### config.mk
export PLATFORM = asap7
export DESIGN_NAME = dm_access_ctrl
export DESIGN_NICKNAME = d
export VERILOG_FILES = /design/src/rtl/dm_pkg.sv /design/src/rtl/dm_lane_align.sv /design/src/rtl/dm_access_ctrl.sv
export SDC_FILE = /design/constraint.sdc
export NUM_CORES = 1
export LEC_CHECK = 0
export BUFFER_PORTS_ARGS = -buffer_cell BUFx4_ASAP7_75t_R
export CELL_PAD_IN_SITES_DETAIL_PLACEMENT = 1
export CELL_PAD_IN_SITES_GLOBAL_PLACEMENT = 1
export CORE_MARGIN = 1
export CORE_UTILIZATION = 36
export CORNER = BC
export CTS_CLUSTER_DIAMETER = 5
export CTS_CLUSTER_SIZE = 20
export DETAILED_ROUTE_END_ITERATION = 8
export HOLD_SLACK_MARGIN = 2.0
export PLACE_DENSITY = 0.83
export SYNTH_ARGS = -nofsm -noshare
export SYNTH_HDL_FRONTEND = slang
export SYNTH_SLANG_ARGS = --single-unit
### constraint.sdc
# times in ps, capacitances in fF
create_clock -name clock -period 260 [get_ports clock]
set_clock_uncertainty 15 [all_clocks]
set_input_delay 13 -clock clock [delete_from_list [all_inputs] [get_ports clock]]
set_output_delay 13 -clock clock [all_outputs]
set_load 5 [all_outputs]
### src/rtl/dm_pkg.sv
// Shared definitions for the MEM-stage data-memory access controller.
package dm_pkg;

  typedef enum logic [1:0] {
    LS_NONE = 2'b00,
    LS_WORD = 2'b01,
    LS_HALF = 2'b10,
    LS_BYTE = 2'b11
  } ls_e;

  typedef enum logic [1:0] {
    ST_IDLE     = 2'b00,
    ST_CPU_RD   = 2'b01,
    ST_CPU_DONE = 2'b10,
    ST_DBG_RD   = 2'b11
  } state_e;

  function automatic logic [3:0] lane_mask(input ls_e size, input logic [1:0] lo);
    case (size)
      LS_WORD: lane_mask = 4'b1111;
      LS_HALF: lane_mask = lo[1] ? 4'b1100 : 4'b0011;
      LS_BYTE: lane_mask = 4'b0001 << lo;
      default: lane_mask = 4'b0000;
    endcase
  endfunction

endpackage

### src/rtl/dm_lane_align.sv
// Byte-lane steering: store enables/replication and sub-word load extraction/extension.
module dm_lane_align
  import dm_pkg::*;
(
  input  ls_e         st_size_i,
  input  logic [1:0]  st_lo_i,
  input  logic [31:0] st_data_i,
  output logic [3:0]  st_we_o,
  output logic [31:0] st_data_o,
  input  ls_e         ld_size_i,
  input  logic [1:0]  ld_lo_i,
  input  logic        ld_ext_i,
  input  logic [31:0] ld_raw_i,
  output logic [31:0] ld_data_o
);

  logic [15:0] ld_half;
  logic [7:0]  ld_byte;

  assign st_we_o = lane_mask(st_size_i, st_lo_i);

  always_comb begin
    case (st_size_i)
      LS_HALF: st_data_o = {2{st_data_i[15:0]}};
      LS_BYTE: st_data_o = {4{st_data_i[7:0]}};
      default: st_data_o = st_data_i;
    endcase
  end

  assign ld_half = ld_lo_i[1] ? ld_raw_i[31:16] : ld_raw_i[15:0];
  assign ld_byte = ld_raw_i[{ld_lo_i, 3'b000} +: 8];

  always_comb begin
    case (ld_size_i)
      LS_HALF: ld_data_o = {{16{ld_ext_i & ld_half[15]}}, ld_half};
      LS_BYTE: ld_data_o = {{24{ld_ext_i & ld_byte[7]}}, ld_byte};
      default: ld_data_o = ld_raw_i;
    endcase
  end

endmodule

### src/rtl/dm_access_ctrl.sv
// Single-port SRAM sequencer for the MEM stage: CPU/debug arbitration, load FSM, stall generation.
module dm_access_ctrl
  import dm_pkg::*;
#(
  parameter int unsigned AW       = 10,
  parameter int unsigned MAX_WAIT = 4
) (
  input  logic          clock,
  input  logic          reset,
  input  logic [1:0]    cpu_ls_bit,
  input  logic          cpu_mem_write,
  input  logic          cpu_ext_op,
  input  logic [31:0]   cpu_addr,
  input  logic [31:0]   cpu_wdata,
  output logic [31:0]   cpu_rdata,
  output logic          cpu_stall,
  output logic          cpu_misalign,
  input  logic          dbg_valid,
  input  logic          dbg_write,
  input  logic [31:0]   dbg_addr,
  input  logic [31:0]   dbg_wdata,
  output logic          dbg_ready,
  output logic          dbg_rvalid,
  output logic [31:0]   dbg_rdata,
  output logic          sram_en,
  output logic [3:0]    sram_we,
  output logic [AW-1:0] sram_addr,
  output logic [31:0]   sram_wdata,
  input  logic [31:0]   sram_rdata
);

  localparam int unsigned SW = $clog2(MAX_WAIT + 1);

  state_e        state_q, state_d;
  logic [SW-1:0] starve_q, starve_d;
  logic [1:0]    lo_q, lo_d;
  ls_e           size_q, size_d;
  logic          ext_q, ext_d;
  logic [31:0]   cpu_rdata_q, dbg_rdata_q;
  logic          misalign_q, misalign_d;
  logic          dbg_rvalid_q;
  logic          ld_done, dbg_rd_done, dbg_win;

  ls_e           cpu_size;
  logic          cpu_req, cpu_misal;
  logic [3:0]    st_we;
  logic [31:0]   st_data, ld_data;
  logic          unused_bits;

  assign cpu_size    = ls_e'(cpu_ls_bit);
  assign cpu_req     = (cpu_size != LS_NONE);
  assign cpu_misal   = ((cpu_size == LS_WORD) && (cpu_addr[1:0] != 2'b00)) ||
                       ((cpu_size == LS_HALF) && cpu_addr[0]);
  assign unused_bits = ^{cpu_addr[31:AW+2], dbg_addr[31:AW+2], dbg_addr[1:0]};

  dm_lane_align u_align (
    .st_size_i (cpu_size),
    .st_lo_i   (cpu_addr[1:0]),
    .st_data_i (cpu_wdata),
    .st_we_o   (st_we),
    .st_data_o (st_data),
    .ld_size_i (size_q),
    .ld_lo_i   (lo_q),
    .ld_ext_i  (ext_q),
    .ld_raw_i  (sram_rdata),
    .ld_data_o (ld_data)
  );

  // While reset is high the combinational outputs look like an idle cycle with no request.
  always_comb begin
    state_d     = state_q;
    starve_d    = starve_q;
    lo_d        = lo_q;
    size_d      = size_q;
    ext_d       = ext_q;
    misalign_d  = 1'b0;
    ld_done     = 1'b0;
    dbg_rd_done = 1'b0;
    dbg_win     = 1'b0;
    sram_en     = 1'b0;
    sram_we     = '0;
    sram_addr   = cpu_addr[AW+1:2];
    sram_wdata  = st_data;
    cpu_stall   = 1'b0;
    dbg_ready   = 1'b0;
    if (!reset) begin
      case (state_q)
        ST_IDLE: begin
          dbg_win = dbg_valid && (!cpu_req || (starve_q == SW'(MAX_WAIT)));
          if (dbg_win) begin
            dbg_ready  = 1'b1;
            starve_d   = '0;
            cpu_stall  = cpu_req;
            sram_en    = 1'b1;
            sram_addr  = dbg_addr[AW+1:2];
            sram_wdata = dbg_wdata;
            if (dbg_write) sram_we = '1;
            else           state_d = ST_DBG_RD;
          end else if (cpu_req) begin
            if (dbg_valid && (starve_q != SW'(MAX_WAIT))) starve_d = starve_q + 1'b1;
            if (cpu_misal) begin
              misalign_d = 1'b1;
            end else if (cpu_mem_write) begin
              sram_en = 1'b1;
              sram_we = st_we;
            end else begin
              sram_en   = 1'b1;
              lo_d      = cpu_addr[1:0];
              size_d    = cpu_size;
              ext_d     = cpu_ext_op;
              cpu_stall = 1'b1;
              state_d   = ST_CPU_RD;
            end
          end
        end
        ST_CPU_RD: begin
          cpu_stall = 1'b1;
          ld_done   = 1'b1;
          state_d   = ST_CPU_DONE;
        end
        ST_CPU_DONE: state_d = ST_IDLE;
        ST_DBG_RD: begin
          dbg_rd_done = 1'b1;
          cpu_stall   = cpu_req;
          state_d     = ST_IDLE;
        end
        default: state_d = ST_IDLE;
      endcase
    end
  end

  always_ff @(posedge clock or posedge reset) begin
    if (reset) begin
      state_q      <= ST_IDLE;
      starve_q     <= '0;
      lo_q         <= '0;
      size_q       <= LS_NONE;
      ext_q        <= 1'b0;
      cpu_rdata_q  <= '0;
      dbg_rdata_q  <= '0;
      misalign_q   <= 1'b0;
      dbg_rvalid_q <= 1'b0;
    end else begin
      state_q      <= state_d;
      starve_q     <= starve_d;
      lo_q         <= lo_d;
      size_q       <= size_d;
      ext_q        <= ext_d;
      misalign_q   <= misalign_d;
      dbg_rvalid_q <= dbg_rd_done;
      if (ld_done)     cpu_rdata_q <= ld_data;
      if (dbg_rd_done) dbg_rdata_q <= sram_rdata;
    end
  end

  assign cpu_rdata    = cpu_rdata_q;
  assign cpu_misalign = misalign_q;
  assign dbg_rvalid   = dbg_rvalid_q;
  assign dbg_rdata    = dbg_rdata_q;

endmodule
==> results of run 1 <==
-- worst max-delay path by stage --
stage | from | cells after the start | end
after floorplan | reset | 7 | sram_wdata[26]
after global placement | starve_q[2] | 7 | sram_wdata[25]
after detailed placement | starve_q[2] | 7 | sram_wdata[25]
after CTS | starve_q[2] | 8 | sram_wdata[15]
after global routing | starve_q[2] | 8 | sram_wdata[15]
final | starve_q[2] | 8 | sram_wdata[9]
-- layer usage --
metal	GRT usage (%)	share of wire [%]	wire length, µm
M7	0	0	0
M6	0	0	0
M5	2.41	2.5	70
M4	7.65	15	422
M3	26.7	51	1390
M2	23.7	31	864
-- registers in the layout, summed over array words and instances (netlist names) --
name and count:
cpu_rdata 32, dbg_rdata 32, starve_q 3, lo_q 2, size_q 2, state_q 2
cpu_misalign 1, dbg_rvalid 1, ext_q 1
-- area by class of cell --
type                    count  area [µm²]  area share, %
inverters                  94        4.24           3.56
multi-input cells         382        39.2           32.9
flip-flops and latches     76        28.8           24.2
clock buffers              11        1.39           1.16
repair buffers            380        37.9           31.8
well taps                 106        3.09           2.59
tie cells                  76        3.32           2.79
clock inverters             5       0.700          0.587
repair inverters            5       0.598          0.501
-- layout by cell type, fill, tap and decap left out, types with 2 or more instances in the layout --
cell type      n
INVx2          2
BUFx4        205
BUFx12f        3
BUFx4f         8
BUFx12         2
NOR2x1         4
AOI22x1       25
AND4x1         3
INVx8          2
AOI21x1        5
AND3x1        17
INVx1         90
OR3x1         10
INVx6          2
DFFASRHQNx1   76
TIEHIx1       76
OR4x1          2
OR2x2         39
AO21x2        13
AND2x2        51
BUFx6f        44
INVx4          3
INVx5          3
AND2x4        15
AO221x1        8
AO32x1         2
AO22x1         4
OA21x2        52
AO21x1        75
NAND2x1       30
BUFx2        105
OA211x2       12
AO222x2        5
BUFx3         24
-- what timing repair did --
action	in CTS	in global routing
resized for setup	111	14
gates cloned	8	0
pin swaps	6	16
endpoints found under the hold margin	150	2
endpoints found under the setup margin	47	48
hold buffers	103	2
setup buffers	12	3
-- power breakdown --
part	internal [µW]	switching (µW)
sequential	775	145
combinational	1100	1130
clock	149	177
total	2020	1450
-- logic make-up after synthesis --
logic type / after synthesis / synth area share (%)
DFF: 76 / 38.4
AOI/OAI and AO/OA: 205 / 29.7
buffers and inverters: 135 / 10.6
xor gates and xnor gates: 2 / 0.427
other: 1 / 0.0583
and+or+nand+nor: 175 / 20.8
-- through the flow --
step / total power, µW / hold WS (ps) / std cells / util, %
after floorplan: 2310 / 0.302 / 669 / -
after global placement: 2900 / 21.7 / 991 / 50.5
after detailed placement: 2930 / 22.1 / 991 / 50.5
after CTS: 3440 / 2.50 / 1130 / 57.7
after global routing: 3570 / 2.08 / 1135 / 58.0
final: 3470 / 2.87 / 1135 / 58.0
-- critical path, delay by kind of cell (launching register included) --
family / cells / cell delay (ps)
flip-flops: 1 / 45
buffers and inverters: 5 / 72
AO/OA/AOI/OAI: 2 / 50
AND/OR/NAND/NOR: 1 / 16
==> flow_metrics.tcl, run 1 <==
set metrics [dict create \
    chipHeight_um 16.4 \
    drcViolationCount 0 \
    crit_top_cell "BUFx6f" \
    synthTopCellsByArea "DFFASRHQNx1, AO21x1, AND2x2, OA21x2, INVx1" \
    slowest_stage "DFFASRHQNx1" \
    grt_pass1_vias 7347 \
    power_density_nw_per_um2 29100 \
    yosysTopAreaCell "DFFASRHQNx1" \
    min_delay_path_depth 5 \
    critPathArrivalTime_ps 242 \
    post-synth-top-count-cell "INVx1" \
    place_area_um2 104 \
    clockRootBuffer "BUFx4" \
    start_util_pct 36.5 \
    portBuffers 240 \
    grt_max_degree 79 \
    die_w_um 16.4 \
    fin_nets 1192 \
    fin_ws_ps -9.82 \
    synth_seq_cells 76 \
    async_flop_share_pct 100 \
    crit_path_start_kind "register" \
    nFillCells 1565 \
    critPathRequiredTime_ps 232 \
    synthTopCellsByCount "INVx1, DFFASRHQNx1, AO21x1, AND2x2, OA21x2" \
    maxSlewHeadroom_pct 68.1 \
    dieArea_um2 270 \
    ff2ff_path_depth 6 \
    rows 53 \
    syn_area_per_cell_um2 0.126 \
    tritoncts "done" \
    drv_slew 0 \
    synth_top_area_share_pct 38.4 \
    slowest_delay_ps 45 \
    netlist_area_um2 75.1 \
    crit_chain "INVx1 > AO32x1 > NAND3x2 > BUFx6f > BUFx12f > INVx8 > AO21x1 > BUFx6f" \
    crit_path_max_fanout 11 \
    rsz0062_at_grt "yes" \
    hold_path.class "input pin to register" \
    cts.sinks 76 \
    crit_type "register to output port" \
    worst_pin_slew_ps 102 \
    cp-end-kind "output port" \
    coreArea_um2 206 \
    timing.fmax_mhz 3710 \
    maxCapViolCount 0 \
    hold_viol_final 0 \
    clock_latency_ps 48 \
    vdd_drop_max_v 0.00765 \
    ios 283 \
    numCtsBuffers 9 \
    grt_overflow_total 0 \
    ys_warn_count 1 \
    reg2reg_setup_slack_ps 28 \
    dp_slack_ps 22.8 \
    dr.pass1.iters 4 \
    layout-drive-gt1-share_pct 58.1 \
    dr_total_vias 7500 \
    r2r-end "cpu_rdata[19]" \
    wire_per_inst_um 2.42 \
    ys_seq_area_share_pct 38.4 \
    track_usage_pct 12.4 \
    grt_pass1_wl_mm 4.13 \
    synth.distinct_cells 36 \
    whs_endpoint "cpu_rdata[7]" \
    vias_per_cell 6.61 \
    period_share_pct 104 \
    clk_pin_slew_ps 20 \
    num_antenna_cells 0 \
    htreeDepth 3 \
    status "finished with violations" \
    hp-start "sram_rdata[7]" \
    ctsLongestPathBuffers 2 \
    stdcell_area_um2 119 \
    layout_min_cycle_time_ps 270 \
    leakagePower_uw 0.0736 \
    hpwl_mm 1.85 \
    gp_congestion 0.587 \
    reg2reg_from "state_q[1]" \
    synth_ff_type "DFFASRHQNx1" \
    routed_wl_mm 2.75 \
    drtAntennaViolNets 0 \
    setup_violations 40 \
    drt_iter0_drc 165 \
    synthToLayoutAreaGrowth_pct 58.8 \
    netlist_instances 594 \
    violations "setup timing" \
    finalSetupTns_ps -267 \
]
Note: power is estimated with default switching activity, not from simulation.
==> run 2, diff against run 1 <==
--- a/config.mk
+++ b/config.mk
@@ -5,6 +5,7 @@
 export SDC_FILE = /design/constraint.sdc
 export NUM_CORES = 1
 export LEC_CHECK = 0
+export ABC_AREA = 1
 export BUFFER_PORTS_ARGS = -buffer_cell BUFx4_ASAP7_75t_R
 export CELL_PAD_IN_SITES_DETAIL_PLACEMENT = 1
 export CELL_PAD_IN_SITES_GLOBAL_PLACEMENT = 1
@@ -15,7 +16,7 @@
 export CTS_CLUSTER_SIZE = 20
 export DETAILED_ROUTE_END_ITERATION = 8
 export HOLD_SLACK_MARGIN = 2.0
-export PLACE_DENSITY = 0.83
+export PLACE_DENSITY = 0.82
 export SYNTH_ARGS = -nofsm -noshare
 export SYNTH_HDL_FRONTEND = slang
 export SYNTH_SLANG_ARGS = --single-unit
--- a/constraint.sdc
+++ b/constraint.sdc
@@ -3,4 +3,4 @@
 set_clock_uncertainty 15 [all_clocks]
 set_input_delay 13 -clock clock [delete_from_list [all_inputs] [get_ports clock]]
 set_output_delay 13 -clock clock [all_outputs]
-set_load 5 [all_outputs]
+set_load 0.5 [all_outputs]
==> flow_metrics.tcl, run 2 <==
set metrics [dict create \
    status "finished with violations" \
    violations "setup timing" \
    power.switching_uw 973 \
    timing.fmax_mhz 3710 \
    netlist_instances 618 \
    worst_pin_slew_ps 252 \
    grt_max_degree 112 \
    hpwl_mm 1.89 \
    ios 283 \
    crit_end "sram_wdata[0]" \
    clock_latency_ps 48 \
    rsz0062_at_grt "yes" \
    fin_ws_ps -9.88 \
    htreeDepth 3 \
    ctsLongestPathBuffers 2 \
    chipHeight_um 16.6 \
    drcViolationCount 0 \
    die_w_um 16.6 \
    hold_path.class "input pin to register" \
    crit_path_start "starve_q[0]" \
    synthTopCellsByCount "AO21x1, INVx1, DFFASRHQNx1, AND2x2" \
    dr.pass1.iters 4 \
    synth_seq_cells 76 \
    drtAntennaViolNets 0 \
    cp-end-kind "output port" \
    reg2reg_from "starve_q[0]" \
    final_cell_mix "BUFx4, BUFx2, AO21x1" \
    wire_per_inst_um 2.32 \
    synthTopCellsByArea "DFFASRHQNx1, AO21x1, AND2x2, AOI21x1, INVx1" \
    gp_congestion 0.565 \
    crit_path_start_kind "register" \
    r2r-end "lo_q[0]" \
    critPathArrivalTime_ps 242 \
    critPathRequiredTime_ps 232 \
    grt_pass1_wl_mm 4.02 \
    drv_slew 0 \
    grt_pass1_vias 7450 \
    rows 53 \
    reg2reg_setup_slack_ps 13 \
    nFillCells 1635 \
    synth.distinct_cells 31 \
    finalSetupTns_ps -224 \
    dr_total_vias 7598 \
    clockRootBuffer "BUFx4" \
    ys_seq_area_share_pct 37.6 \
    fin_nets 1238 \
    routed_wl_mm 2.74 \
    power_density_nw_per_um2 21900 \
    crit_type "register to output port" \
    clk_pin_slew_ps 19 \
    hold_viol_final 0 \
    period_share_pct 104 \
    grt_overflow_total 0 \
    tritoncts "done" \
    ff2ff_path_depth 11 \
    num_antenna_cells 0 \
    setup_violations 40 \
    crit_path_max_fanout 12 \
    start_util_pct 36.9 \
    drt_iter0_drc 116 \
    yosysTopAreaCell "DFFASRHQNx1" \
    final_common_cell "BUFx4" \
    ys_warn_count 1 \
    dieArea_um2 275 \
    comb_power_share_pct 58.5 \
    async_flop_share_pct 100 \
    cts.sinks 76 \
    vias_per_cell 6.43 \
    coreArea_um2 208 \
    seqPwrFrac_pct 30.7 \
    maxCapViolCount 0 \
    swShare_pct 36.8 \
    synth_ff_type "DFFASRHQNx1" \
    synth_top_area_share_pct 37.6 \
    internal_power_uw 1670 \
    layout_min_cycle_time_ps 270 \
    clock_power_share_pct 10.8 \
    maxSlewHeadroom_pct 21.4 \
    netlist_area_um2 76.6 \
    vdd_drop_max_v 0.00605 \
    layout-drive-gt1-share_pct 47.4 \
    post-synth-top-count-cell "AO21x1" \
    syn_area_per_cell_um2 0.124 \
    portBuffers 240 \
    track_usage_pct 11.5 \
    synthToLayoutAreaGrowth_pct 57.6 \
    numCtsBuffers 9 \
    leakagePower_uw 0.0689 \
    dp_slack_ps 22.8 \
]
-- run 2: logic make-up after synthesis --
kind of cell           share of synthesized area, %
flip-flops                                     37.6
buffers and inverters                          9.64
AND/OR/NAND/NOR                                22.9
AO/OA/AOI/OAI                                  29.6
XOR/XNOR                                      0.209
other                                        0.0571
-- run 2: metal layers --
layer,track usage (%),vias up,wire length (µm)
M5,4.53,2,186
M6,0,0,1
M7,0,-,0
M4,5.33,190,293
M3,24.1,529,1370
M1,-,2858,-
M2,22.3,4019,883
-- run 2: timing repair --
item | in CTS | in global routing
setup buffers | 5 | 8
resized for setup | 9 | 53
gates cloned | 0 | 5
pin swaps | 2 | 10
hold endpoints to repair | 150 | 6
setup endpoints to repair | 44 | 46
hold buffers | 123 | 6
-- run 2: layout make-up --
| type | instances | area (µm²) | share of cell area, % |
|---|---|---|---|
| tie | 76 | 3.32 | 2.75 |
| tap | 106 | 3.09 | 2.56 |
| inverter | 97 | 4.48 | 3.70 |
| clock buffer | 12 | 1.24 | 1.03 |
| timing repair inverter | 3 | 0.306 | 0.253 |
| sequential | 76 | 28.8 | 23.8 |
| multi-input combinational | 407 | 41.4 | 34.3 |
| clock inverter | 4 | 0.379 | 0.314 |
| timing repair buffer | 400 | 37.8 | 31.3 |
-- run 2: worst max-delay path: stages, from the launching register on --
cell,delay [ps]
DFFASRHQNx1,52
NAND2x2,13
NOR2x1,10
OAI21x1,16
NOR2x2,15
BUFx6f,18
BUFx12f,14
AND2x2,17
AO21x1,15
BUFx4,18
-- run 2: worst min-delay path by stage --
stage                              from           end  slack, ps  cells after the start
after floorplan             cpu_addr[1]       lo_q[1]       -0.4                      2
after global placement       cpu_ext_op         ext_q         18                      2
after detailed placement     cpu_ext_op         ext_q         18                      2
after CTS                 sram_rdata[2]  dbg_rdata[2]          2                      5
after global routing      sram_rdata[7]  cpu_rdata[7]          2                      5
final                     sram_rdata[5]  dbg_rdata[5]          4                      5
-- run 2: power by group through the flow --
stage / Sequential (µW) / Clock (µW) / Combinational (µW)
global placement: 825 / 0 / 1380
global route: 823 / 299 / 1620
CTS: 812 / 289 / 1510
floorplan: 812 / 0 / 848
detailed placement: 829 / 0 / 1400
finish: 813 / 285 / 1550
-- run 2: stage by stage --
step / area (µm²) / hold slack, ps / power (µW) / instances / util, %
finish: 121 / 3.85 / 2650 / 1181 / 58.1
global route: 121 / 2.02 / 2740 / 1181 / 58.1
CTS: 117 / 2.04 / 2610 / 1163 / 56.5
detailed placement: 106 / 18.5 / 2230 / 1019 / 51.0
global placement: 106 / 17.8 / 2210 / 1019 / 51.0
floorplan: 79.9 / -0.383 / 1660 / 693 / -
==> run 3, diff against run 2 <==
--- a/config.mk
+++ b/config.mk
@@ -17,6 +17,7 @@
 export DETAILED_ROUTE_END_ITERATION = 8
 export HOLD_SLACK_MARGIN = 2.0
 export PLACE_DENSITY = 0.82
+export SETUP_SLACK_MARGIN = 40.0
 export SYNTH_ARGS = -nofsm -noshare
 export SYNTH_HDL_FRONTEND = slang
 export SYNTH_SLANG_ARGS = --single-unit
==> flow_metrics.tcl, run 3 (same netlist as run 2, synthesis figures left out) <==
set metrics [dict create \
    cts.sinks 76 \
    vias_per_cell 6.43 \
    drt_iter0_drc 127 \
    critPathBufInv 2 \
    gp_congestion 0.565 \
    vdd_drop_max_v 0.00612 \
    drtAntennaViolNets 0 \
    grt_max_degree 112 \
    routed_wl_mm 2.69 \
    place_area_um2 106 \
    portBuffers 240 \
    final_common_cell "BUFx4" \
    clock_latency_ps 48 \
    critPathArrivalTime_ps 234 \
    comb_power_share_pct 57.8 \
    r2r-end "cpu_rdata[3]" \
    hpwl_mm 1.89 \
    crit_chain "NAND2x2 > NOR2x1 > OAI21x1 > NOR2x2 > BUFx12f > AND2x2 > AO21x1 > BUFx4" \
    min_delay_path_depth 5 \
    whs_endpoint "cpu_rdata[7]" \
    ios 283 \
    dieArea_um2 275 \
    leakagePower_uw 0.0661 \
    clock_power_share_pct 10.9 \
    chipHeight_um 16.6 \
    violations "setup timing" \
    reg2reg_from "state_q[0]" \
    rows 53 \
    finalSetupTns_ps -18.9 \
    die_w_um 16.6 \
    layout_min_cycle_time_ps 262 \
    num_antenna_cells 0 \
    synthToLayoutAreaGrowth_pct 55.0 \
    p_total_uw 2600 \
    dr_total_vias 7505 \
    htreeDepth 3 \
    clk_pin_slew_ps 19 \
    reg2reg_setup_slack_ps 29 \
    crit_path_max_fanout 30 \
    hold_viol_final 0 \
    hold_path.class "input pin to register" \
    start_util_pct 36.9 \
    numCtsBuffers 9 \
    grt_pass1_vias 7499 \
    slowest_delay_ps 53 \
    slowest_stage "DFFASRHQNx1" \
    fin_nets 1224 \
    setup_violations 26 \
    cp-end-kind "output port" \
    cp_top_family "simple AND/OR/NAND/NOR gates" \
    swShare_pct 36.8 \
    fin_ws_ps -2.06 \
    maxSlewHeadroom_pct 27.2 \
    hold-worst-slack_ps 4.67 \
    final_cell_mix "BUFx4, BUFx2, AO21x1" \
    track_usage_pct 11.7 \
    internal_power_uw 1640 \
    rsz0062_at_grt "yes" \
    worst_pin_slew_ps 233 \
    seqPwrFrac_pct 31.3 \
    crit_type "register to output port" \
    timing.fmax_mhz 3820 \
    coreArea_um2 208 \
    ff2ff_path_depth 7 \
    power_density_nw_per_um2 21900 \
    stdcell_area_um2 119 \
    dr.pass1.iters 4 \
    crit_path_start_kind "register" \
    grt_pass1_wl_mm 4.08 \
    tritoncts "done" \
    grt_overflow_total 0 \
    period_share_pct 101 \
    critPathRequiredTime_ps 232 \
    maxCapViolCount 0 \
    ctsLongestPathBuffers 2 \
    power.switching_uw 956 \
    status "finished with violations" \
    drcViolationCount 0 \
    drv_slew 0 \
    layout-drive-gt1-share_pct 47.0 \
    wire_per_inst_um 2.31 \
    clockRootBuffer "BUFx4" \
    hp-start "sram_rdata[7]" \
]
==> run 3: cell types whose count changed in the layout (fill, tap and decap cells not counted), sizes merged <==
cell | previous run | this run
BUF | 412 | 400
INV | 104 | 102
==> run 3: routing by layer <==
metal	track usage [%]	routed length (µm)
M2	22.0	857
M3	25.0	1360
M4	5.08	280
M5	5.04	189
M6	0	0
M7	0	0
==> run 3: cell type report <==
cell class | instances | area [µm²]
multi-input combinational | 407 | 41.0
inverter | 97 | 4.42
clock inverter | 4 | 0.379
tie | 76 | 3.32
clock buffer | 12 | 1.24
timing repair inverter | 1 | 0.117
timing repair buffer | 388 | 36.4
sequential | 76 | 28.8
fill | 1626 | 89.1
tap | 106 | 3.09
==> run 3: power by group through the flow <==
stage | Combinational (µW) | Sequential [µW] | Clock, µW
global route | 1570 | 823 | 299
detailed placement | 1400 | 829 | 0
global placement | 1380 | 825 | 0
finish | 1500 | 813 | 284
floorplan | 848 | 812 | 0
CTS | 1490 | 812 | 289
==> run 3: through the flow <==
stage	worst slack, ps	utilization (%)	instances
after detailed placement	22.8	51.0	1019
after floorplan	49.1	-	693
final	-2.06	57.2	1167
after global placement	24.5	51.0	1019
after global routing	-11.7	57.2	1167
after CTS	-3.26	56.8	1161
==> run 3: worst max path at each step <==
stage | start | to | slack, ps | cells after the start
3_3_place_gp | starve_q[0] | sram_wdata[30] | 24 | 8
5_1_grt | starve_q[0] | sram_addr[0] | -12 | 8
2_1_floorplan | reset | dbg_rdata[0] | 49 | 5
4_1_cts | starve_q[0] | sram_addr[0] | -3 | 8
3_5_place_dp | starve_q[0] | sram_addr[0] | 23 | 8
6_report | starve_q[0] | sram_addr[0] | -2 | 8
==> run 3: timing repair <==
action,4_1_cts,5_1_grt
gates cloned,1,0
gates resized for setup,32,7
pin swaps,7,4
setup buffers,12,2
hold endpoints to repair,149,4
hold buffers,113,4
setup endpoints to repair,69,65
==> run 3: tightest hold or removal path: stages <==
cell and delay (ps):
BUFx2 11, BUFx4 19, BUFx2 17, AOI221x1 12, AOI21x1 8
